Note: the PDK is modified. The flow below ran on ASAP7 with modified .lib files, in which the cells' delays, pin capacitances and power were randomly rescaled. The results are therefore not those of the original ASAP7. The other PDK files (.lef, .gds, wire RC) are unchanged.

$ cat src/rtl/seg_pkg.sv
// Shared seven-segment definitions for the scan decoder and display driver.
// Codes are active-high gfedcba; the blank code is the active-low all-off pattern.
package seg_pkg;

  localparam int DIGITS = 4;

  localparam logic [6:0] BLANK_CODE = 7'h7F;

  // Index i holds the active-high glyph for hex digit i.
  localparam logic [15:0][6:0] GLYPH_TAB = {
    7'h71, 7'h79, 7'h5E, 7'h39,
    7'h7C, 7'h77, 7'h6F, 7'h7F,
    7'h07, 7'h7D, 7'h6D, 7'h66,
    7'h4F, 7'h5B, 7'h06, 7'h3F
  };

endpackage

$ cat src/rtl/seg_glyph_decode.sv
// Combinational glyph lookup: active-low segments in, hex nibble out.
// valid_o marks a recognised glyph, blank_o marks all segments off.
module seg_glyph_decode
  import seg_pkg::*;
(
  input  logic [6:0] seg_i,
  output logic [3:0] nib_o,
  output logic       valid_o,
  output logic       blank_o
);

  always_comb begin
    nib_o   = '0;
    valid_o = 1'b0;
    blank_o = (seg_i == BLANK_CODE);
    for (int i = 0; i < 16; i++) begin
      if (~seg_i == GLYPH_TAB[i]) begin
        nib_o   = 4'(i);
        valid_o = 1'b1;
      end
    end
  end

endmodule

$ cat src/rtl/seg_scan_decoder.sv
// Recovers hex display contents by watching a multiplexed 7-segment scan.
// Each settled dwell captures one digit; four captures publish a frame.
module seg_scan_decoder
  import seg_pkg::*;
#(
  parameter int SETTLE_CYCLES = 4,
  parameter int NUM_DIGITS    = DIGITS
)(
  input  logic                    clk,
  input  logic                    reset,
  input  logic [NUM_DIGITS-1:0]   digit_select,
  input  logic [6:0]              led_select,
  output logic [4*NUM_DIGITS-1:0] value,
  output logic [NUM_DIGITS-1:0]   digit_valid,
  output logic                    frame_strobe,
  output logic                    decode_error
);

  logic [NUM_DIGITS-1:0]        sel_q;
  logic [6:0]                   seg_q;
  logic [7:0]                   cnt_q, cnt_d;
  logic                         done_q, done_d;
  logic [NUM_DIGITS-1:0]        mask_q, mask_d;
  logic [NUM_DIGITS-1:0][3:0]   pend_nib_q, pend_nib_d;
  logic [NUM_DIGITS-1:0]        pend_vld_q, pend_vld_d;
  logic [NUM_DIGITS-1:0][3:0]   value_q, value_d;
  logic [NUM_DIGITS-1:0]        dvld_q, dvld_d;
  logic                         strobe_q, strobe_d;
  logic                         err_q, err_d;

  logic       sel_chg;
  logic       one_cold;
  logic       cap;
  logic       frame_done;
  logic [1:0] slot;
  logic [3:0] g_nib;
  logic       g_vld;
  logic       g_blank;

  seg_glyph_decode u_glyph (
    .seg_i   (seg_q),
    .nib_o   (g_nib),
    .valid_o (g_vld),
    .blank_o (g_blank)
  );

  assign sel_chg    = (digit_select != sel_q);
  assign one_cold   = $onehot(~sel_q);
  assign frame_done = &mask_q;

  // done_q blocks a second capture when the counter saturates at the threshold.
  assign cap = one_cold && !done_q &&
               (cnt_q == 8'(SETTLE_CYCLES));

  always_comb begin
    slot = '0;
    if (one_cold) begin
      unique case (1'b1)
        !sel_q[0]: slot = 2'd0;
        !sel_q[1]: slot = 2'd1;
        !sel_q[2]: slot = 2'd2;
        !sel_q[3]: slot = 2'd3;
      endcase
    end
  end

  always_comb begin
    cnt_d  = sel_chg ? 8'd0 :
             (cnt_q == 8'hFF) ? cnt_q : cnt_q + 8'd1;
    done_d = sel_chg ? 1'b0 : (done_q | cap);
    err_d  = cap && !g_vld && !g_blank;
  end

  // A capture landing with frame publication starts the next mask.
  always_comb begin
    mask_d     = frame_done ? '0 : mask_q;
    pend_nib_d = pend_nib_q;
    pend_vld_d = pend_vld_q;
    if (cap) begin
      mask_d[slot]     = 1'b1;
      pend_nib_d[slot] = g_nib;
      pend_vld_d[slot] = g_vld;
    end
  end

  always_comb begin
    value_d  = frame_done ? pend_nib_q : value_q;
    dvld_d   = frame_done ? pend_vld_q : dvld_q;
    strobe_d = frame_done;
  end

  always_ff @(posedge clk or negedge reset) begin
    if (!reset) begin
      sel_q      <= '1;
      seg_q      <= BLANK_CODE;
      cnt_q      <= '0;
      done_q     <= 1'b0;
      mask_q     <= '0;
      pend_nib_q <= '0;
      pend_vld_q <= '0;
      value_q    <= '0;
      dvld_q     <= '0;
      strobe_q   <= 1'b0;
      err_q      <= 1'b0;
    end else begin
      sel_q      <= digit_select;
      seg_q      <= led_select;
      cnt_q      <= cnt_d;
      done_q     <= done_d;
      mask_q     <= mask_d;
      pend_nib_q <= pend_nib_d;
      pend_vld_q <= pend_vld_d;
      value_q    <= value_d;
      dvld_q     <= dvld_d;
      strobe_q   <= strobe_d;
      err_q      <= err_d;
    end
  end

  assign value        = value_q;
  assign digit_valid  = dvld_q;
  assign frame_strobe = strobe_q;
  assign decode_error = err_q;

endmodule

$ cat config.mk
export PLATFORM = asap7
export DESIGN_NAME = seg_scan_decoder
export DESIGN_NICKNAME = d
export VERILOG_FILES = /design/src/rtl/seg_pkg.sv /design/src/rtl/seg_glyph_decode.sv /design/src/rtl/seg_scan_decoder.sv
export SDC_FILE = /design/constraint.sdc
export NUM_CORES = 1
export LEC_CHECK = 0
export BUFFER_PORTS_ARGS = -buffer_cell BUFx2_ASAP7_75t_R
export CORE_ASPECT_RATIO = 1.5
export CORE_UTILIZATION = 42
export CORNER = TC
export DETAILED_ROUTE_END_ITERATION = 8
export PLACE_DENSITY = 0.6
export SYNTH_ARGS = -nofsm -noshare
export SYNTH_HDL_FRONTEND = slang
export SYNTH_SLANG_ARGS = --single-unit
export TC_NLDM_LIB_FILES = /design/modified/asap7sc7p5t_AO_RVT_TT_nldm_211120.lib /design/modified/asap7sc7p5t_INVBUF_RVT_TT_nldm_220122.lib /design/modified/asap7sc7p5t_OA_RVT_TT_nldm_211120.lib /design/modified/asap7sc7p5t_SIMPLE_RVT_TT_nldm_211120.lib /design/modified/asap7sc7p5t_SEQ_RVT_TT_nldm_220123.lib
$ cat constraint.sdc
# times in ps, capacitances in fF
create_clock -name clk -period 540 [get_ports clk]
set_input_delay 108 -clock clk [delete_from_list [all_inputs] [get_ports clk]]
set_output_delay 108 -clock clk [all_outputs]
set_load 1 [all_outputs]
$ cat asap7_excerpts/config.mk
# Excerpt of asap7/config.mk
# A value set with ?= is a default, which the design's own settings replace.
export DONT_USE_CELLS          = *x1p*_ASAP7* *xp*_ASAP7*
export DONT_USE_CELLS          += SDF* ICG*
export MIN_ROUTING_LAYER       ?= M2
export MIN_CLK_ROUTING_LAYER   ?= M4
export MAX_ROUTING_LAYER       ?= M7
$ cat asap7_excerpts/tech.lef
# Excerpt of asap7/lef/asap7_tech_1x_201209.lef
LAYER M2
  TYPE ROUTING ;
  DIRECTION HORIZONTAL ;
  WIDTH 0.018 ;
  PITCH 0.045 0.036 ;
END M2
LAYER M3
  TYPE ROUTING ;
  DIRECTION VERTICAL ;
  PITCH 0.036 ;
  WIDTH 0.018 ;
END M3
LAYER M4
  TYPE ROUTING ;
  DIRECTION HORIZONTAL ;
  PITCH 0.048 ;
  WIDTH 0.024 ;
END M4
LAYER M5
  TYPE ROUTING ;
  DIRECTION VERTICAL ;
  PITCH 0.048 ;
  WIDTH 0.024 ;
END M5
LAYER M6
  TYPE ROUTING ;
  DIRECTION HORIZONTAL ;
  PITCH 0.064 ;
  WIDTH 0.032 ;
END M6
LAYER M7
  TYPE ROUTING ;
  DIRECTION VERTICAL ;
  PITCH 0.064 ;
  WIDTH 0.032 ;
  TYPE ROUTING ;
  DIRECTION VERTICAL ;
END M7
# Excerpt of asap7/lef/asap7sc7p5t_28_R_1x_220121a.lef
SITE asap7sc7p5t
  CLASS CORE ;
  SIZE 0.054 BY 0.270 ;
END asap7sc7p5t
$ cat asap7_excerpts/setRC.tcl
# Excerpt of asap7/setRC.tcl
# kohm/um and fF/um, for estimates until the routed wires are extracted.
set_layer_rc -layer M2 -resistance 4.62311E-02 -capacitance 1.84542E-01
set_layer_rc -layer M3 -resistance 3.63251E-02 -capacitance 1.53955E-01
set_layer_rc -layer M4 -resistance 2.03083E-02 -capacitance 1.89434E-01
set_layer_rc -layer M5 -resistance 1.93005E-02 -capacitance 1.71593E-01
set_layer_rc -layer M6 -resistance 1.18619E-02 -capacitance 1.76146E-01
set_layer_rc -layer M7 -resistance 1.25311E-02 -capacitance 1.47030E-01
set_wire_rc -signal -resistance 3.23151E-02 -capacitance 1.73323E-01
set_wire_rc -clock -resistance 5.13971E-02 -capacitance 1.44549E-01
$ cat asap7_excerpts/modified/cells.lib
/* modified .lib (not the original values) */
/* An excerpt, not the whole library; the values are the modified ones that the flow read. It holds,
   for a selection of cell families, the type with the most total area after synthesis of run 1. It
   also covers part of the worst setup path after synthesis of run 1. Some of that path's arcs have
   their delay table, with only the index points near the path's slews and loads. Of an arc's
   conditions, only those that set its delay on the path are kept. The other tables are samples, cut
   to their first index points. Units and nominal conditions, the same in each file, are given once.
   Everything else is left out. */
/* /design/modified/asap7sc7p5t_AO_RVT_TT_nldm_211120.lib (modified) */
library (asap7sc7p5t_AO_RVT_TT_nldm_211120) {
  delay_model : table_lookup;
  capacitive_load_unit (1,ff);
  leakage_power_unit : "1pW";
  time_unit : "1ps";
  voltage_unit : "1V";
  nom_voltage : 0.7;
  lu_table_template (delay_template_7x7_x1) {
    variable_1 : input_net_transition;
    variable_2 : total_output_net_capacitance;
  }
  cell (AO21x1_ASAP7_75t_R) {
    area : 0.08748;
    leakage_power () {
      value : 109.2;
    }
    pin (Y) {
      direction : output;
      function : "(A1 * A2) + (B)";
      max_capacitance : 46.08;
      timing () {
        related_pin : "A1";
        timing_sense : positive_unate;
        timing_type : combinational;
        cell_rise (delay_template_7x7_x1) {
          index_1 ("5, 10, 20");
          index_2 ("0.72, 1.44, 2.88");
          values ( \
            "17.3334, 20.7354, 26.9174", \
            "18.4851, 21.8855, 28.0618", \
            "20.6007, 24.0048, 30.1936" \
          );
        }
      }
    }
    pin (A1) {
      direction : input;
      capacitance : 0.656109;
    }
    pin (A2) {
      direction : input;
      capacitance : 0.672624;
    }
    pin (B) {
      direction : input;
      capacitance : 0.67347;
    }
  }
}
/* /design/modified/asap7sc7p5t_INVBUF_RVT_TT_nldm_220122.lib (modified) */
library (asap7sc7p5t_INVBUF_RVT_TT_nldm_211120) {
  lu_table_template (delay_template_7x7_x1) {
    variable_1 : input_net_transition;
    variable_2 : total_output_net_capacitance;
  }
  cell (BUFx2_ASAP7_75t_R) {
    area : 0.0729;
    leakage_power () {
      value : 120.055;
    }
    pin (Y) {
      direction : output;
      function : "A";
      max_capacitance : 92.16;
      timing () {
        related_pin : "A";
        timing_sense : positive_unate;
        timing_type : combinational;
        cell_rise (delay_template_7x7_x1) {
          index_1 ("5, 10, 20");
          index_2 ("1.44, 2.88");
          values ( \
            "24.8517, 29.7173", \
            "27.4604, 32.2238", \
            "32.2012, 36.9967" \
          );
        }
      }
    }
    pin (A) {
      direction : input;
      capacitance : 0.683877;
    }
  }
  cell (INVx1_ASAP7_75t_R) {
    area : 0.04374;
    leakage_power () {
      value : 65.9949;
    }
    pin (Y) {
      direction : output;
      function : "!A";
      max_capacitance : 46.08;
      timing () {
        related_pin : "A";
        timing_sense : negative_unate;
        timing_type : combinational;
        cell_rise (delay_template_7x7_x1) {
          index_1 ("5, 10");
          index_2 ("0.72, 1.44");
          values ( \
            "8.56487, 12.2032", \
            "10.7872, 14.4037" \
          );
        }
      }
    }
    pin (A) {
      direction : input;
      capacitance : 0.836903;
    }
  }
}
/* /design/modified/asap7sc7p5t_OA_RVT_TT_nldm_211120.lib (modified) */
library (asap7sc7p5t_OA_RVT_TT_nldm_211120) {
  lu_table_template (delay_template_7x7_x1) {
    variable_1 : input_net_transition;
    variable_2 : total_output_net_capacitance;
  }
  power_lut_template (power_template_7x7_x1) {
    variable_1 : input_transition_time;
    variable_2 : total_output_net_capacitance;
  }
  cell (OA21x2_ASAP7_75t_R) {
    area : 0.10206;
    leakage_power () {
      value : 307.632;
    }
    pin (Y) {
      direction : output;
      function : "(A1 * B) + (A2 * B)";
      max_capacitance : 92.16;
      timing () {
        related_pin : "A1";
        timing_sense : positive_unate;
        timing_type : combinational;
        cell_rise (delay_template_7x7_x1) {
          index_1 ("5, 10");
          index_2 ("1.44, 2.88");
          values ( \
            "22.297, 26.1955", \
            "23.9047, 27.8005" \
          );
        }
      }
      internal_power () {
        related_pin : "B";
        when : "(!A1 * A2)";
        rise_power (power_template_7x7_x1) {
          index_1 ("5, 10");
          index_2 ("1.44, 2.88, 5.76");
          values ( \
            "0.144171, 0.151138, 0.158206", \
            "0.141097, 0.147854, 0.155103" \
          );
        }
      }
    }
    pin (A1) {
      direction : input;
      capacitance : 0.587965;
    }
    pin (A2) {
      direction : input;
      capacitance : 0.619984;
    }
    pin (B) {
      direction : input;
      capacitance : 0.607013;
    }
  }
}
/* /design/modified/asap7sc7p5t_SIMPLE_RVT_TT_nldm_211120.lib (modified) */
library (asap7sc7p5t_SIMPLE_RVT_TT_nldm_211120) {
  lu_table_template (delay_template_7x7_x1) {
    variable_1 : input_net_transition;
    variable_2 : total_output_net_capacitance;
  }
  power_lut_template (power_template_7x7_x1) {
    variable_1 : input_transition_time;
    variable_2 : total_output_net_capacitance;
  }
  cell (AND2x4_ASAP7_75t_R) {
    area : 0.1458;
    pin (Y) {
      direction : output;
      function : "(A * B)";
      max_capacitance : 184.32;
      timing () {
        related_pin : "B";
        timing_sense : positive_unate;
        timing_type : combinational;
        cell_rise (delay_template_7x7_x1) {
          index_1 ("10, 20");
          index_2 ("2.88, 5.76");
          values ( \
            "23.4075, 27.5606", \
            "27.1174, 31.2599" \
          );
        }
      }
    }
    pin (A) {
      direction : input;
      capacitance : 1.18647;
    }
    pin (B) {
      direction : input;
      capacitance : 1.14424;
    }
  }
  cell (AND3x1_ASAP7_75t_R) {
    area : 0.08748;
    leakage_power () {
      value : 170.284;
    }
    pin (Y) {
      direction : output;
      function : "(A * B * C)";
      max_capacitance : 46.08;
    }
    pin (A) {
      direction : input;
      capacitance : 0.684116;
    }
    pin (B) {
      direction : input;
      capacitance : 0.641497;
    }
    pin (C) {
      direction : input;
      capacitance : 0.640656;
    }
  }
  cell (NAND2x1_ASAP7_75t_R) {
    area : 0.08748;
    leakage_power () {
      value : 140.503;
    }
    pin (Y) {
      direction : output;
      function : "(!A) + (!B)";
      max_capacitance : 46.08;
      timing () {
        related_pin : "A";
        timing_sense : negative_unate;
        timing_type : combinational;
        cell_rise (delay_template_7x7_x1) {
          index_1 ("5, 10, 20");
          index_2 ("0.72, 1.44, 2.88");
          values ( \
            "16.3958, 21.0793, 30.214", \
            "19.1061, 23.9433, 33.0476", \
            "24.8861, 29.6321, 38.8492" \
          );
        }
      }
      internal_power () {
        related_pin : "B";
        rise_power (power_template_7x7_x1) {
          index_1 ("5, 10");
          index_2 ("0.72, 1.44, 2.88");
          values ( \
            "0.0969475, 0.100804, 0.103928", \
            "0.0931335, 0.096155, 0.09965" \
          );
        }
      }
    }
    pin (A) {
      direction : input;
      capacitance : 0.990183;
    }
    pin (B) {
      direction : input;
      capacitance : 0.990331;
    }
  }
  cell (NOR2x2_ASAP7_75t_R) {
    area : 0.1458;
    pin (Y) {
      direction : output;
      function : "(!A * !B)";
      max_capacitance : 92.16;
      timing () {
        related_pin : "B";
        timing_sense : negative_unate;
        timing_type : combinational;
        cell_rise (delay_template_7x7_x1) {
          index_1 ("40, 80");
          index_2 ("1.44, 2.88, 5.76");
          values ( \
            "20.4113, 26.4395, 36.0542", \
            "25.9437, 34.2255, 47.3028" \
          );
        }
      }
    }
    pin (A) {
      direction : input;
      capacitance : 2.35556;
    }
    pin (B) {
      direction : input;
      capacitance : 2.50201;
    }
  }
  cell (NOR3x1_ASAP7_75t_R) {
    area : 0.16038;
    leakage_power () {
      value : 124.602;
    }
    pin (Y) {
      direction : output;
      function : "(!A * !B * !C)";
      max_capacitance : 46.08;
    }
    pin (A) {
      direction : input;
      capacitance : 1.60532;
    }
    pin (B) {
      direction : input;
      capacitance : 1.55942;
    }
    pin (C) {
      direction : input;
      capacitance : 1.50694;
    }
  }
  cell (OR3x1_ASAP7_75t_R) {
    area : 0.08748;
    leakage_power () {
      value : 116.568;
    }
    pin (Y) {
      direction : output;
      function : "(A) + (B) + (C)";
      max_capacitance : 46.08;
      timing () {
        related_pin : "C";
        timing_sense : positive_unate;
        timing_type : combinational;
        cell_rise (delay_template_7x7_x1) {
          index_1 ("10, 20, 40");
          index_2 ("0.72, 1.44, 2.88");
          values ( \
            "27.2236, 32.5703, 42.5712", \
            "32.5604, 37.8321, 47.8167", \
            "40.1965, 45.5379, 55.5961" \
          );
        }
      }
    }
    pin (A) {
      direction : input;
      capacitance : 0.621084;
    }
    pin (B) {
      direction : input;
      capacitance : 0.580715;
    }
    pin (C) {
      direction : input;
      capacitance : 0.581015;
    }
  }
  cell (TIEHIx1_ASAP7_75t_R) {
    area : 0.04374;
    leakage_power () {
      value : 1.46431;
    }
    pin (H) {
      direction : output;
      function : "1";
    }
  }
  cell (XOR2x2_ASAP7_75t_R) {
    area : 0.16038;
    leakage_power () {
      value : 212.973;
    }
    pin (Y) {
      direction : output;
      function : "(A * !B) + (!A * B)";
      max_capacitance : 92.16;
      timing () {
        related_pin : "B";
        timing_sense : positive_unate;
        timing_type : combinational;
        when : "!A";
        cell_rise (delay_template_7x7_x1) {
          index_1 ("10, 20, 40, 80");
          index_2 ("1.44, 2.88, 5.76");
          values ( \
            "23.2147, 26.8781, 33.1306", \
            "25.3773, 29.0241, 35.2469", \
            "29.2175, 32.9028, 39.1783", \
            "35.251, 39.0366, 45.4292" \
          );
        }
      }
    }
    pin (A) {
      direction : input;
      capacitance : 0.939254;
    }
    pin (B) {
      direction : input;
      capacitance : 0.991472;
    }
  }
}
/* /design/modified/asap7sc7p5t_SEQ_RVT_TT_nldm_220123.lib (modified) */
library (asap7sc7p5t_SEQ_RVT_TT_nldm_220123) {
  lu_table_template (delay_template_7x7) {
    variable_1 : input_net_transition;
    variable_2 : total_output_net_capacitance;
  }
  power_lut_template (passive_power_template_7x1) {
    variable_1 : input_transition_time;
  }
  cell (DFFASRHQNx1_ASAP7_75t_R) {
    area : 0.37908;
    leakage_power () {
      value : 288.555;
    }
    pin (QN) {
      direction : output;
      function : "IQN";
      max_capacitance : 46.08;
      timing () {
        related_pin : "CLK";
        timing_sense : non_unate;
        timing_type : rising_edge;
        cell_fall (delay_template_7x7) {
          index_1 ("5, 10");
          index_2 ("2.88, 5.76");
          values ( \
            "65.1996, 78.2259", \
            "66.877, 79.9033" \
          );
        }
      }
    }
    pin (CLK) {
      direction : input;
      capacitance : 0.546221;
      internal_power () {
        when : "(!D * !RESETN * !SETN * !QN)";
        rise_power (passive_power_template_7x1) {
          index_1 ("5, 10, 20");
          values ( \
            "0.130837, 0.129413, 0.127022" \
          );
        }
      }
    }
    pin (D) {
      direction : input;
      capacitance : 0.662781;
    }
    pin (RESETN) {
      direction : input;
      capacitance : 0.872952;
    }
    pin (SETN) {
      direction : input;
      capacitance : 1.27375;
    }
    ff (IQN,IQNN) {
      clear : "!SETN";
      clocked_on : "CLK";
      next_state : "!D";
      preset : "!RESETN";
    }
  }
}
(results with the modified .lib)
Word-level counts from Yosys, hierarchy flattened. Index checks and enable logic that the tools add are counted.

Add/subtract/negate cells: 4. Order comparisons: 2. Bitwise gates (word level): 4. Reduce and logical (&&, ||, !) cells: 13. Eq/ne operators: 22. Mux-type cells: 44.

Operators with widths (number): 7-bit equality test, second input constant (13); 4-bit 2-to-1 mux (11); 1-bit 2-to-1 mux (19); 16-bit bitwise mux (1); 8-bit 2-to-1 mux (2); 7-bit by 3-bit equality test with 1-bit output, second input constant (2); 7-bit by 6-bit equality test with 1-bit output, second input constant (2); 3-bit 2-to-1 mux (4); 8-bit by 1-bit adder with 8-bit output, second input constant (1); 4-bit demux with 2-bit select (1); 8-bit by 3-bit equality test with 1-bit output, second input constant (1); 8-bit equality test, second input constant (1); 2-bit case mux with 4 select lines (1); 1-bit zero test (7); 7-bit inverter (1); 2-bit 2-to-1 mux (3); 1-bit logical AND (5); 1-bit by 1-bit adder with 2-bit output (2); 4-bit bitwise mux (1); 4-bit inequality test (1); 4-bit inverter (1); 4-bit bitwise OR (1); 4-bit AND reduction (1); 2-bit by 2-bit adder with 3-bit output (1); other kinds (6) (6).

Flip-flop bits (word level): 66. Output and inout bits: 22. Logic and storage cells: 106.

Depth between registers and ports, before layout. Gate-level depths: netlist of run 1.

Depth in word-level cells: 21. Depth in mapped cells: 7. Mapped depth without buffers: 6.

Hierarchy. Synthesis of run 1 repeated with hierarchy kept, for this count alone.

Cell total of the unflattened synthesis: 310. Area total of the unflattened synthesis: 46.569 um^2.

By module, submodules not included: seg_scan_decoder (cells each 266, times used 1, area an instance 42.165 um^2); seg_glyph_decode (cells each 44, times used 1, area an instance 4.403 um^2).

Worst setup path after synthesis of run 1. Ideal clock, no wire load.

Kind: flip-flop to flip-flop. Start: reg cnt_q[0]. End: reg cnt_q[2]. Library setup time: 18.4 ps. Path slack: 130.7 ps. Period minus slack after synthesis: 409.3 ps. Path buffers: 0. Data required time: 521.6 ps. Arrival: 391.0 ps. Cell stages (with the launch flop): 7. Path through: DFFASRHQNx1 -> OR4x2 -> OR4x2 -> NOR2x2 -> OR3x1 -> XOR2x2 -> AND2x4.

Word-level cells in the longest chain between the ends: 3.

Ends and longest elaborated chain: start: declaration (line seg_scan_decoder.sv:21) `logic [7:0] cnt_q, cnt_d;`; start signal: assignment (line seg_scan_decoder.sv:108) `cnt_q <= cnt_d;`; 8-bit by 1-bit adder with 8-bit output (line seg_scan_decoder.sv:69) `(cnt_q == 8'hFF) ? cnt_q : cnt_q + 8'd1;`; 8-bit 2-to-1 mux (line seg_scan_decoder.sv:69); 8-bit 2-to-1 mux (line seg_scan_decoder.sv:68) `cnt_d = sel_chg ? 8'd0 :`.

Parallel ways exist; a longest one is shown, timed or not. The select of a mux whose other input is x is not followed. A chain may end at the register's enable or synchronous reset.

Worst setup path in the final report of run 1. Same ends and word-level chain as after synthesis.

Use of the excerpt's cells after synthesis of run 1.
Cells by type: DFFASRHQNx1 (number 66, area of all instances 25.019 um^2); OA21x2 (number 43, area of all instances 4.389 um^2); NAND2x1 (number 44, area of all instances 3.849 um^2); INVx1 (number 37, area of all instances 1.618 um^2); XOR2x2 (number 7, area of all instances 1.123 um^2); OR3x1 (number 11, area of all instances 0.962 um^2); AND3x1 (number 10, area of all instances 0.875 um^2); AO21x1 (number 10, area of all instances 0.875 um^2); BUFx2 (number 8, area of all instances 0.583 um^2); NOR3x1 (number 1, area of all instances 0.160 um^2); AND2x4 (number 1, area of all instances 0.146 um^2); NOR2x2 (number 1, area of all instances 0.146 um^2); TIEHIx1 (number 1, area of all instances 0.044 um^2); types not in the excerpt (15) (number 45, area of all instances 4.899 um^2); all cells (number 285, area of all instances 44.688 um^2).

Worst setup path after synthesis of run 1, arc by arc. Ideal clock, no wire load.

Kind: flip-flop to flip-flop. Clock arrival at the launching flip-flop: 0.0 ps.

Arcs: DFFASRHQNx1 (pins CLK -> QN, transitions rise -> fall, slew at the input 0.0 ps, fanout 6, output load 3.97 fF, arc delay 68.4 ps, output arrival 68.4 ps); OR4x2 (pins D -> Y, transitions fall -> fall, slew at the input 43.7 ps, fanout 6, output load 4.27 fF, arc delay 102.9 ps, output arrival 171.4 ps); OR4x2 (pins D -> Y, transitions fall -> fall, slew at the input 46.7 ps, fanout 3, output load 4.18 fF, arc delay 103.2 ps, output arrival 274.6 ps); NOR2x2 (pins B -> Y, transitions fall -> rise, slew at the input 46.7 ps, fanout 6, output load 3.43 fF, arc delay 29.7 ps, output arrival 304.3 ps); OR3x1 (pins C -> Y, transitions rise -> rise, slew at the input 37.0 ps, fanout 1, output load 0.99 fF, arc delay 41.1 ps, output arrival 345.3 ps); XOR2x2 (pins B -> Y, transitions rise -> rise, slew at the input 21.8 ps, fanout 1, output load 1.14 fF, arc delay 25.0 ps, output arrival 370.3 ps); AND2x4 (pins B -> Y, transitions rise -> rise, slew at the input 11.3 ps, fanout 1, output load 0.66 fF, arc delay 20.7 ps, output arrival 391.0 ps).

Arrival: 391.0 ps. Data required time: 521.6 ps. Path slack: 130.7 ps.

(results with the modified .lib)
==> metrics.yaml, run 1 <==
outcome: "completed"
yosys-top-cells-count: "DFFASRHQNx1 (66), NAND2x1 (44), OA21x2 (43)"
place_area_sq_um: 52.62
critPathMaxFanout: 6
insertion_delay_ps: 100
gr-total-overflow: 0
ys_ff_latch: 66
drt-wirelength-per-cell_um: 1.467
synth_area_leader_cell: "DFFASRHQNx1"
final_antenna_net_count: 0
synth-async-reset-ratio_pct: 100.0
maxSlewViolCount: 0
totalWireLength_um: 716
postCtsSetupRepairBufs: 0
vias_per_cell: 5.721
final_cells: 488
finalInstanceArea_sq_um: 54.34
drt-m2-wl_um: 259
powerDensity_mw_per_mm2: 2984
grt_max_degree: 36
crit_required_ps: 624
r2r_start: "cnt_q[0]"
seq_power_share_pct: 27.3
worstHoldStart: "led_select[4]"
path_clk_slew_ps: 34
yosysMostFrequentCell: "DFFASRHQNx1"
io_pins: 35
comb_power_share_pct: 10.4
ir_drop_v: 0.001027
clockBufferDepth: 2
fmax_ghz: 2.290
port_buffers: 34
ys_seq_area_share_pct: 55.99
worstSetupStartpoint: "cnt_q[0]"
grt_pass1_wl_mm: 1.207
p_int_w: 0.00008735
syn_avg_cell_area_sq_um: 0.1568
rows: 46
root_buffer: "BUFx4"
cts.sinks: 66
start_util_pct: 42.99
drc_errors: 0
crit_type: "flop to flop"
core_area_sq_um: 104.0
die_area_sq_um: 152.5
min_path_type: "input pin to flop"
rsz0062_at_grt: "no"
wl_m4_um: 53
drt_first_pass_iters: 3
power.leakage_nw: 51.03
place_congestion: 0.5149
switchingPower_w: 0.00007473
cts_tree: "done"
dpl.hpwl_um: 530.4
tns_ps: 0
maxCapViolations: 0
post-route-util_pct: 52.27
period_share_pct: 80.85
areaGrowthSynthToFinish_pct: 21.60
netlist_area_sq_um: 44.69
p_sw_share_pct: 46.09
ctsHoldBuffers: 0
htreeDepth: 3
setup_viol_count_final: 0
yosysUniqueCellTypes: 28
nets: 405
ys.flop_type: "DFFASRHQNx1"
slew_headroom_pct: 38.80
fp.dieH_um: 14.63
cts_resized: 0
post-place-ws_ps: 113.7
wl_m3_um: 375
finalHoldViolCount: 0
drt_iter0_drc: 21
cts_made_buffers: 9
finClkSkew_ps: 7.579
yosysTopAreaCellShare_pct: 55.99
ys_top_cells_by_area: "DFFASRHQNx1 (56%), OA21x2 (9.8%), NAND2x1 (8.6%)"
synthCells: 285
setup_ws_ps: 103.4
fin_crit_ps: 436.6
vias: 2792
grt_use_total_pct: 6.301
crit_path_start_kind: "flop"
diodes: 0
place_inst: 473
chipWidth_um: 10.42
critPathArrivalTime_ps: 521
end_kind: "flop"
ys.warnings.count: 1
drive_gt1_share_pct: 31.06
grt_pass1_vias: 2632
clkPwrFrac_pct: 62.4
worstMarginPinSlew_ps: 195.8
==> registers in the layout, indices dropped and copies added, names as in the netlist <==
register and cells:
decode_error 1, digit_valid 4, pend_vld_q 4, sel_q 4
seg_q 7, done_q 1, frame_strobe 1, pend_nib_q 16
mask_q 4, value 16, cnt_q 8
==> worst paths after layout <==
| path | cells past startpoint | slack, ps | end |
|---|---|---|---|
| setup / recovery | 6 | 103 | cnt_q[2] |
| hold / removal | 1 | 13 | seg_q[4] |
| setup reg to reg | 6 | 103 | cnt_q[2] |
| hold reg to reg | 1 | 56 | mask_q[0] |
| max in group asynchronous | 2 | 360 | pend_nib_q[12] |
| min in group asynchronous | 1 | 40 | value[13] |
==> per-stage QoR <==
| step | power, W | hold slack [ps] |
|---|---|---|
| 2_1_floorplan | 0.00005608 | 54.13 |
| 3_3_place_gp | 0.00006247 | 56.09 |
| 3_5_place_dp | 0.00006259 | 56.66 |
| 4_1_cts | 0.0001649 | 8.075 |
| 5_1_grt | 0.0001709 | 4.849 |
| 6_report | 0.0001621 | 12.59 |
==> power by group through the flow <==
stage / clock network (W) / registers (W) / logic (W)
final: 0.000101 / 0.0000442 / 0.0000168
after global routing: 0.000108 / 0.0000444 / 0.0000181
after CTS: 0.000104 / 0.0000442 / 0.0000169
after detailed placement: 0 / 0.0000457 / 0.0000169
after global placement: 0 / 0.0000457 / 0.0000168
after floorplan: 0 / 0.0000454 / 0.0000107
==> routing by layer <==
layer  track usage [%]  up-vias  part of all wire, %
M1                   -     1097                    -
M3               13.23      118                   52
M4               2.129       26                  7.4
M2               12.52     1551                   36
M5               2.949        0                  3.9
M6                   0        0                    0
M7                   0        -                    0
==> logic make-up after synthesis <==
logic type	after synthesis	share of synthesized area, %
XOR/XNOR	7	2.512
buffers and inverters	45	4.927
AND/OR/NAND/NOR	96	20.07
AO/OA/AOI/OAI	70	16.41
other	1	0.09788
flip-flops	66	55.99
==> cells in the final DEF (no fill, tap or decap), drive strengths merged <==
| cell | Yosys | routed |
|---|---|---|
| OR5 | 2 | 2 |
| OA21 | 43 | 43 |
| OR2 | 6 | 6 |
| NAND2 | 44 | 44 |
| XOR2 | 7 | 7 |
| AO32 | 2 | 2 |
| INV | 37 | 40 |
| TIEHI | 1 | 66 |
| OR4 | 5 | 5 |
| AO21 | 10 | 10 |
| NOR2 | 2 | 2 |
| OA211 | 4 | 4 |
| AOI211 | 1 | 1 |
| AOI21 | 3 | 3 |
| AND2 | 5 | 5 |
| AO22 | 2 | 2 |
| NAND3 | 1 | 1 |
| AND4 | 9 | 9 |
| BUF | 8 | 51 |
| DFFASRHQN | 66 | 66 |
| OAI21 | 5 | 5 |
| NOR3 | 1 | 1 |
| AND3 | 10 | 10 |
| OR3 | 11 | 11 |
==> critical path: stages, from the launching register on <==
cell and delay [ps]:
DFFASRHQNx1 82, OR4x2 108, OR4x2 106, NOR2x2 33, OR3x1 44, XOR2x2 26
AND2x4 21
==> cell type report <==
cell class	count	area (sq um)
Timing Repair Buffer	39	2.989
Inverter	37	1.618
Clock buffer	12	1.487
Sequential cell	66	25.02
Tie cell	66	2.887
Fill cell	536	49.62
Multi-Input combinational cell	173	17.42
Clock inverter	3	0.2333
Tap cell	92	2.683
(Power assumes the default switching activity.)
==> inputs of run 2 (changes only) <==
--- a/config.mk
+++ b/config.mk
@@ -5,12 +5,13 @@
 export SDC_FILE = /design/constraint.sdc
 export NUM_CORES = 1
 export LEC_CHECK = 0
+export ABC_AREA = 1
 export BUFFER_PORTS_ARGS = -buffer_cell BUFx2_ASAP7_75t_R
 export CORE_ASPECT_RATIO = 1.5
 export CORE_UTILIZATION = 42
 export CORNER = TC
 export DETAILED_ROUTE_END_ITERATION = 8
-export PLACE_DENSITY = 0.6
+export PLACE_DENSITY = 0.62
 export SYNTH_ARGS = -nofsm -noshare
 export SYNTH_HDL_FRONTEND = slang
 export SYNTH_SLANG_ARGS = --single-unit
==> constraint.sdc (replaced) <==
# times in ps, capacitances in fF
create_clock -name clk -period 350 [get_ports clk]
set_input_delay 70 -clock clk [delete_from_list [all_inputs] [get_ports clk]]
set_output_delay 70 -clock clk [all_outputs]
set_load 1 [all_outputs]
(results with the modified .lib)
==> run 2 against run 1 <==
Compared with the run above:
- register-to-register slack lost 100 ps
- non-clock buffer count up 41
- setup slack lost 100 ps
- core utilization is 1.2 points higher
- sequential cell count stayed put
- clock-buffer cell count up 2
- largest cell class unchanged
==> metrics.yaml, run 2 <==
outcome: "completed"  # unchanged
fmax_ghz: 2.887  # was 2.290 GHz
cp_slowest_cell: "DFFASRHQNx1"  # was OR4x2
place_area_sq_um: 61.88  # was 52.62 sq um
htreeDepth: 3  # unchanged
vias: 3181  # was 2792
yosysMostFrequentCell: "DFFASRHQNx1"  # unchanged
place_congestion: 0.5310  # was 0.5149
setup_viol_count_final: 0  # unchanged
yosysTopAreaCellShare_pct: 46.78  # was 55.99%
highest_layer: "M5"  # unchanged
wl_m4_um: 49  # was 53 um
worstMarginPinSlew_ps: 118.4  # was 195.8 ps
cts.sinks: 66  # unchanged
min_path_type: "input pin to async pin"  # was input pin to flop
place_inst: 524  # was 473
cpMostUsedCell: "NOR2x1"  # was OR4x2
cts_made_buffers: 9  # unchanged
grt_pass1_vias: 3167  # was 2632
dpl.hpwl_um: 663.3  # was 530.4 um
grt_use_total_pct: 6.383  # was 6.301%
syn_avg_cell_area_sq_um: 0.1666  # was 0.1568 sq um
max_stage_delay_ps: 89  # was 108 ps
ys_seq_area_share_pct: 46.78  # was 55.99%
end_kind: "flop"  # unchanged
nets: 476  # was 405
final_cells: 568  # was 488
synth-async-reset-ratio_pct: 100.0  # unchanged
finalInstanceArea_sq_um: 66.25  # was 54.34 sq um
drt-m2-wl_um: 292  # was 259 um
critPathMaxFanout: 7  # was 6
grt_max_degree: 40  # was 36
grt_pass1_wl_mm: 1.438  # was 1.207 mm
insertion_delay_ps: 100  # about the same
ys_ff_latch: 66  # unchanged
rows: 50  # was 46
fin_crit_ps: 346.4  # was 436.6 ps
ir_drop_v: 0.001914  # was 0.001027 V
maxSlewViolCount: 0  # unchanged
areaGrowthSynthToFinish_pct: 23.88  # was 21.60%
fp.dieH_um: 15.82  # was 14.63 um
drive_gt1_share_pct: 40.60  # was 31.06%
post-route-util_pct: 53.46  # was 52.27%
start_util_pct: 43.15  # was 42.99%
finalHoldViolCount: 0  # unchanged
netlist_area_sq_um: 53.48  # was 44.69 sq um
drt-wirelength-per-cell_um: 1.511  # was 1.467 um
finClkSkew_ps: 8.311  # was 7.579 ps
drc_errors: 0  # unchanged
synth_area_leader_cell: "DFFASRHQNx1"  # unchanged
power.leakage_nw: 62.53  # was 51.03 nW
slew_headroom_pct: 62.99  # was 38.80%
root_buffer: "BUFx4"  # unchanged
period_share_pct: 98.98  # was 80.85%
setup_ws_ps: 3.560  # was 103.4 ps
totalWireLength_um: 858  # was 716 um
crit_required_ps: 426  # was 624 ps
drt_first_pass_iters: 4  # was 3
final_antenna_net_count: 0  # unchanged
post-place-ws_ps: 2.504  # was 113.7 ps
port_buffers: 34  # unchanged
maxCapViolations: 0  # unchanged
crit_path_cell_trace: "NOR2x1, NAND2x1, OAI22x1, NOR2x1, NAND2x2, NOR2x2, OAI21x1"  # was OR4x2, OR4x2, NOR2x2, OR3x1, XOR2x2, AND2x4
vias_per_cell: 5.600  # was 5.721
path_clk_slew_ps: 36  # was 34 ps
critPathArrivalTime_ps: 423  # was 521 ps
final_cell_mix: "DFFASRHQNx1 (66), TIEHIx1 (66), BUFx2 (57)"  # was DFFASRHQNx1 (66), TIEHIx1 (66), NAND2x1 (44)
synthCells: 321  # was 285
rsz0062_at_grt: "yes"  # was no
die_area_sq_um: 177.4  # was 152.5 sq um
yosys-top-cells-count: "DFFASRHQNx1 (66), INVx1 (42), NAND2x1 (34)"  # was DFFASRHQNx1 (66), NAND2x1 (44), OA21x2 (43)
critical-path-top-delay-family: "simple AND/OR/NAND/NOR gates"  # unchanged
diodes: 0  # unchanged
ys.flop_type: "DFFASRHQNx1"  # unchanged
ys_top_cells_by_area: "DFFASRHQNx1 (47%), AO31x2 (8.7%), OA21x2 (5.7%)"  # was DFFASRHQNx1 (56%), OA21x2 (9.8%), NAND2x1 (8.6%)
crit_type: "flop to flop"  # unchanged
ys.warnings.count: 1  # unchanged
core_area_sq_um: 123.9  # was 104.0 sq um
path_buf_inv: 0  # unchanged
io_pins: 35  # unchanged
wl_m3_um: 488  # was 375 um
gr-total-overflow: 0  # unchanged
drt_iter0_drc: 57  # was 21
chipWidth_um: 11.21  # was 10.42 um
cts_tree: "done"  # unchanged
crit_path_start_kind: "flop"  # unchanged
clockBufferDepth: 2  # unchanged
yosysUniqueCellTypes: 31  # was 28
powerDensity_mw_per_mm2: 4321  # was 2984 mW/mm^2
-- run 2: what timing repair did --
| action | in CTS | in global routing |
|---|---|---|
| pin swaps | 8 | 3 |
| setup endpoints to repair | 5 | 16 |
| endpoints found under the hold margin | 25 | 3 |
| hold buffers | 20 | 3 |
| setup buffers | 2 | 3 |
| gates resized for setup | 3 | 4 |
-- run 2: report_power, final --
part	total (W)	internal (W)	switching (W)
logic	0.0000458	0.0000124	0.0000333
clock network	0.000173	0.0000786	0.0000942
registers	0.0000677	0.0000635	0.00000414
total	0.000286	0.000155	0.000132
-- run 2: final cells by class --
| cell class | instances | area [sq um] |
|---|---|---|
| clock buffer | 14 | 1.837 |
| timing repair buffer | 80 | 6.648 |
| tie | 66 | 2.887 |
| sequential | 66 | 25.02 |
| clock inverter | 2 | 0.1604 |
| tap | 100 | 2.916 |
| inverter | 46 | 2.100 |
| multi-input combinational | 194 | 24.68 |
| fill | 659 | 57.68 |
-- run 2: through the flow --
step                setup TNS, ps  total power [W]  hold WS (ps)
finish                          0        0.0002863         7.998
global route               -58.31        0.0002978         3.859
CTS                             0        0.0002867        0.5988
detailed placement              0        0.0001104         58.78
global placement                0        0.0001099         57.98
floorplan                       0       0.00009892         44.13
-- run 2: logic make-up (layout without fill, tap and decap cells) --
family | Yosys count | count (layout) | share of synthesized area (%)
other cells | 1 | 66 | 0.08179
simple gates | 97 | 97 | 19.79
buf+inv | 60 | 142 | 7.334
flops | 66 | 66 | 46.78
xor+xnor | 10 | 10 | 2.999
compound gates | 87 | 87 | 23.01
-- run 2: worst paths after layout --
check / end / start / slack [ps] / cells after the start
min in group clk: seg_q[6] / led_select[6] / 27 / 3
hold reg to reg: mask_q[0] / mask_q[0] / 57 / 1
max in group asynchronous: value[2] / reset / 216 / 3
setup / recovery: pend_vld_q[3] / seg_q[4] / 4 / 7
setup reg to reg: pend_vld_q[3] / seg_q[4] / 4 / 7
hold / removal: cnt_q[6] / reset / 8 / 2
-- run 2: routing by layer --
layer,GRT usage (%),vias to the layer above
M5,2.254,0
M4,1.770,28
M2,12.29,1776
M1,-,1267
M6,0,0
M7,0,-
M3,14.54,110
-- run 2: worst register-to-register path: stages, from the launching register on --
cell,delay [ps]
DFFASRHQNx1,89
NOR2x1,44
NAND2x1,36
OAI22x1,34
NOR2x1,32
NAND2x2,35
NOR2x2,33
OAI21x1,21
==> inputs of run 3 (changes only) <==
--- a/config.mk
+++ b/config.mk
@@ -8,10 +8,10 @@
 export ABC_AREA = 1
 export BUFFER_PORTS_ARGS = -buffer_cell BUFx2_ASAP7_75t_R
 export CORE_ASPECT_RATIO = 1.5
-export CORE_UTILIZATION = 42
+export CORE_UTILIZATION = 35
 export CORNER = TC
 export DETAILED_ROUTE_END_ITERATION = 8
-export PLACE_DENSITY = 0.62
+export PLACE_DENSITY = 0.53
 export SYNTH_ARGS = -nofsm -noshare
 export SYNTH_HDL_FRONTEND = slang
 export SYNTH_SLANG_ARGS = --single-unit
(results with the modified .lib)
==> run 3 against run 2 <==
Compared with the run above:
- critical path depth is 1 higher
- critical endpoint is now decode_error
- core utilization is 8.9 points lower
- critical path type unchanged
- die area is 17% higher
- sequential cell count stayed put
- largest power group unchanged
- worst hold slack better by 3.1 ps
- cell count is 1.9% higher
- clock-buffer cell count stayed put
- wire length is 1.7% higher
==> metrics.yaml, run 3 (synthesized netlist as in run 2, its figures left out) <==
outcome: "completed"  # unchanged
final_cell_mix: "DFFASRHQNx1 (66), TIEHIx1 (66), BUFx2 (57)"  # unchanged
gr-total-overflow: 0  # unchanged
io_pins: 35  # unchanged
vias: 3174  # was 3181
critPathArrivalTime_ps: 431  # was 423 ps
ir_drop_v: 0.001477  # was 0.001914 V
start_util_pct: 35.86  # was 43.15%
worstMarginPinSlew_ps: 122.2  # was 118.4 ps
r2r_start: "seg_q[1]"  # was seg_q[4]
htreeDepth: 3  # unchanged
drt_iter0_drc: 76  # was 57
r2r_cells: 8  # was 7
grt_pass1_vias: 3190  # was 3167
maxSlewViolCount: 0  # unchanged
slew_headroom_pct: 61.81  # was 62.99%
place_inst: 535  # was 524
maxCapViolations: 0  # unchanged
power.leakage_nw: 62.15  # was 62.53 nW
grt_use_total_pct: 5.402  # was 6.383%
grt_pass1_wl_mm: 1.470  # was 1.438 mm
die_area_sq_um: 207.2  # was 177.4 sq um
finClkSkew_ps: 8.329  # was 8.311 ps
areaGrowthSynthToFinish_pct: 24.35  # was 23.88%
path_clk_slew_ps: 38  # was 36 ps
nets: 477  # was 476
cts_made_buffers: 9  # unchanged
worstSetupStartpoint: "seg_q[1]"  # was seg_q[4]
grtUsagem4_pct: 1.770  # about the same
crit_type: "flop to flop"  # unchanged
insertion_delay_ps: 100  # about the same
grt_use_m3_pct: 11.86  # was 14.54%
place_congestion: 0.5273  # was 0.5310
powerDensity_mw_per_mm2: 4321  # about the same
drive_gt1_share_pct: 40.30  # was 40.60%
grt_max_degree: 26  # was 40
root_buffer: "BUFx4"  # unchanged
grt.busiest_layer: "M3"  # unchanged
clockBufferDepth: 2  # unchanged
drt_first_pass_iters: 2  # was 4
setup_viol_count_final: 0  # unchanged
fmax_ghz: 2.860  # was 2.887 GHz
end_kind: "flop"  # unchanged
final_cells: 579  # was 568
crit_path_start_kind: "flop"  # unchanged
drc_errors: 0  # unchanged
dpl.hpwl_um: 668.6  # was 663.3 um
core_area_sq_um: 149.2  # was 123.9 sq um
finalInstanceArea_sq_um: 66.50  # was 66.25 sq um
fp.dieH_um: 17.14  # was 15.82 um
critPathMaxFanout: 5  # was 7
power_w: 0.0002873  # was 0.0002863 W
fin_crit_ps: 349.7  # was 346.4 ps
rsz0062_at_grt: "yes"  # unchanged
final_antenna_net_count: 0  # unchanged
register_area_sq_um: 25.02  # unchanged
min_path_type: "input pin to async pin"  # unchanged
rows: 55  # was 50
crit_required_ps: 432  # was 426 ps
finalHoldViolCount: 0  # unchanged
period_share_pct: 99.90  # was 98.98%
chipWidth_um: 12.09  # was 11.21 um
cts_tree: "done"  # unchanged
r2r_slack_ps: 0.3  # was 4 ps
fillers: 778  # was 659
port_buffers: 34  # unchanged
drt-wirelength-per-cell_um: 1.508  # was 1.511 um
cts.sinks: 66  # unchanged
r2r-end: "decode_error"  # was pend_vld_q[3]
place_area_sq_um: 62.20  # was 61.88 sq um
use_m2_pct: 10.75  # was 12.29%
totalWireLength_um: 873  # was 858 um
vias_per_cell: 5.482  # was 5.600
diodes: 0  # unchanged
multi_input_area_sq_um: 24.61  # was 24.68 sq um
-- run 3: routing by layer --
| metal | up-vias | share of wire [%] | routed length [um] |
|---|---|---|---|
| M2 | 1787 | 36 | 315 |
| M7 | - | 0 | 0 |
| M4 | 29 | 5.0 | 44 |
| M6 | 0 | 0 | 0 |
| M5 | 0 | 3.1 | 27 |
| M3 | 89 | 56 | 486 |
| M1 | 1269 | - | - |
-- run 3: layout make-up --
cell class              count  share of cell area, %
tie cells                  66                  4.341
repair buffers             81                  10.04
well taps                 110                  4.824
clock inverters             2                 0.2412
flip-flops and latches     66                  37.62
multi-input cells         194                  37.01
inverters                  46                  3.157
clock buffers              14                  2.763
-- run 3: worst max-delay path, cell delays in order, from the launching register on --
cell and delay, ps:
DFFASRHQNx1 92, INVx2 26, NOR2x1 24, NAND2x1 43
OAI22x1 30, NOR2x1 30, NAND2x2 25, NOR2x2 31
AND2x4 30
-- run 3: worst max path at each step --
| stage | endpoint | slack [ps] | cells after the start |
|---|---|---|---|
| finish | decode_error | 0.3 | 8 |
| detailed placement | pend_vld_q[0] | 2 | 8 |
| floorplan | decode_error | 10 | 8 |
| CTS | decode_error | 0.05 | 8 |
| global route | decode_error | -9 | 7 |
| global placement | pend_vld_q[0] | 7 | 8 |
-- run 3: power breakdown --
part / switching, W / internal [W]
clock network: 0.0000951 / 0.0000787
registers: 0.00000395 / 0.0000635
logic: 0.0000333 / 0.0000127
total: 0.000132 / 0.000155
-- run 3: repair_timing --
action                                  CTS  global route
endpoints found under the setup margin    4            14
pin swaps                                 2             1
endpoints found under the hold margin    19             2
hold buffers                             21             2
resized for setup                         3             1
setup buffers                             0             5
-- run 3: per-stage QoR --
| stage | utilization, % | hold slack [ps] | setup TNS (ps) | setup WS (ps) |
|---|---|---|---|---|
| 5_1_grt | 44.58 | 8.916 | -26.27 | -9.369 |
| 3_3_place_gp | 41.70 | 58.30 | 0 | 7.244 |
| 4_1_cts | 44.15 | 0.07575 | 0 | 0.05201 |
| 2_1_floorplan | - | 44.13 | 0 | 10.01 |
| 3_5_place_dp | 41.70 | 58.51 | 0 | 2.363 |
| 6_report | 44.58 | 11.07 | 0 | 0.3327 |
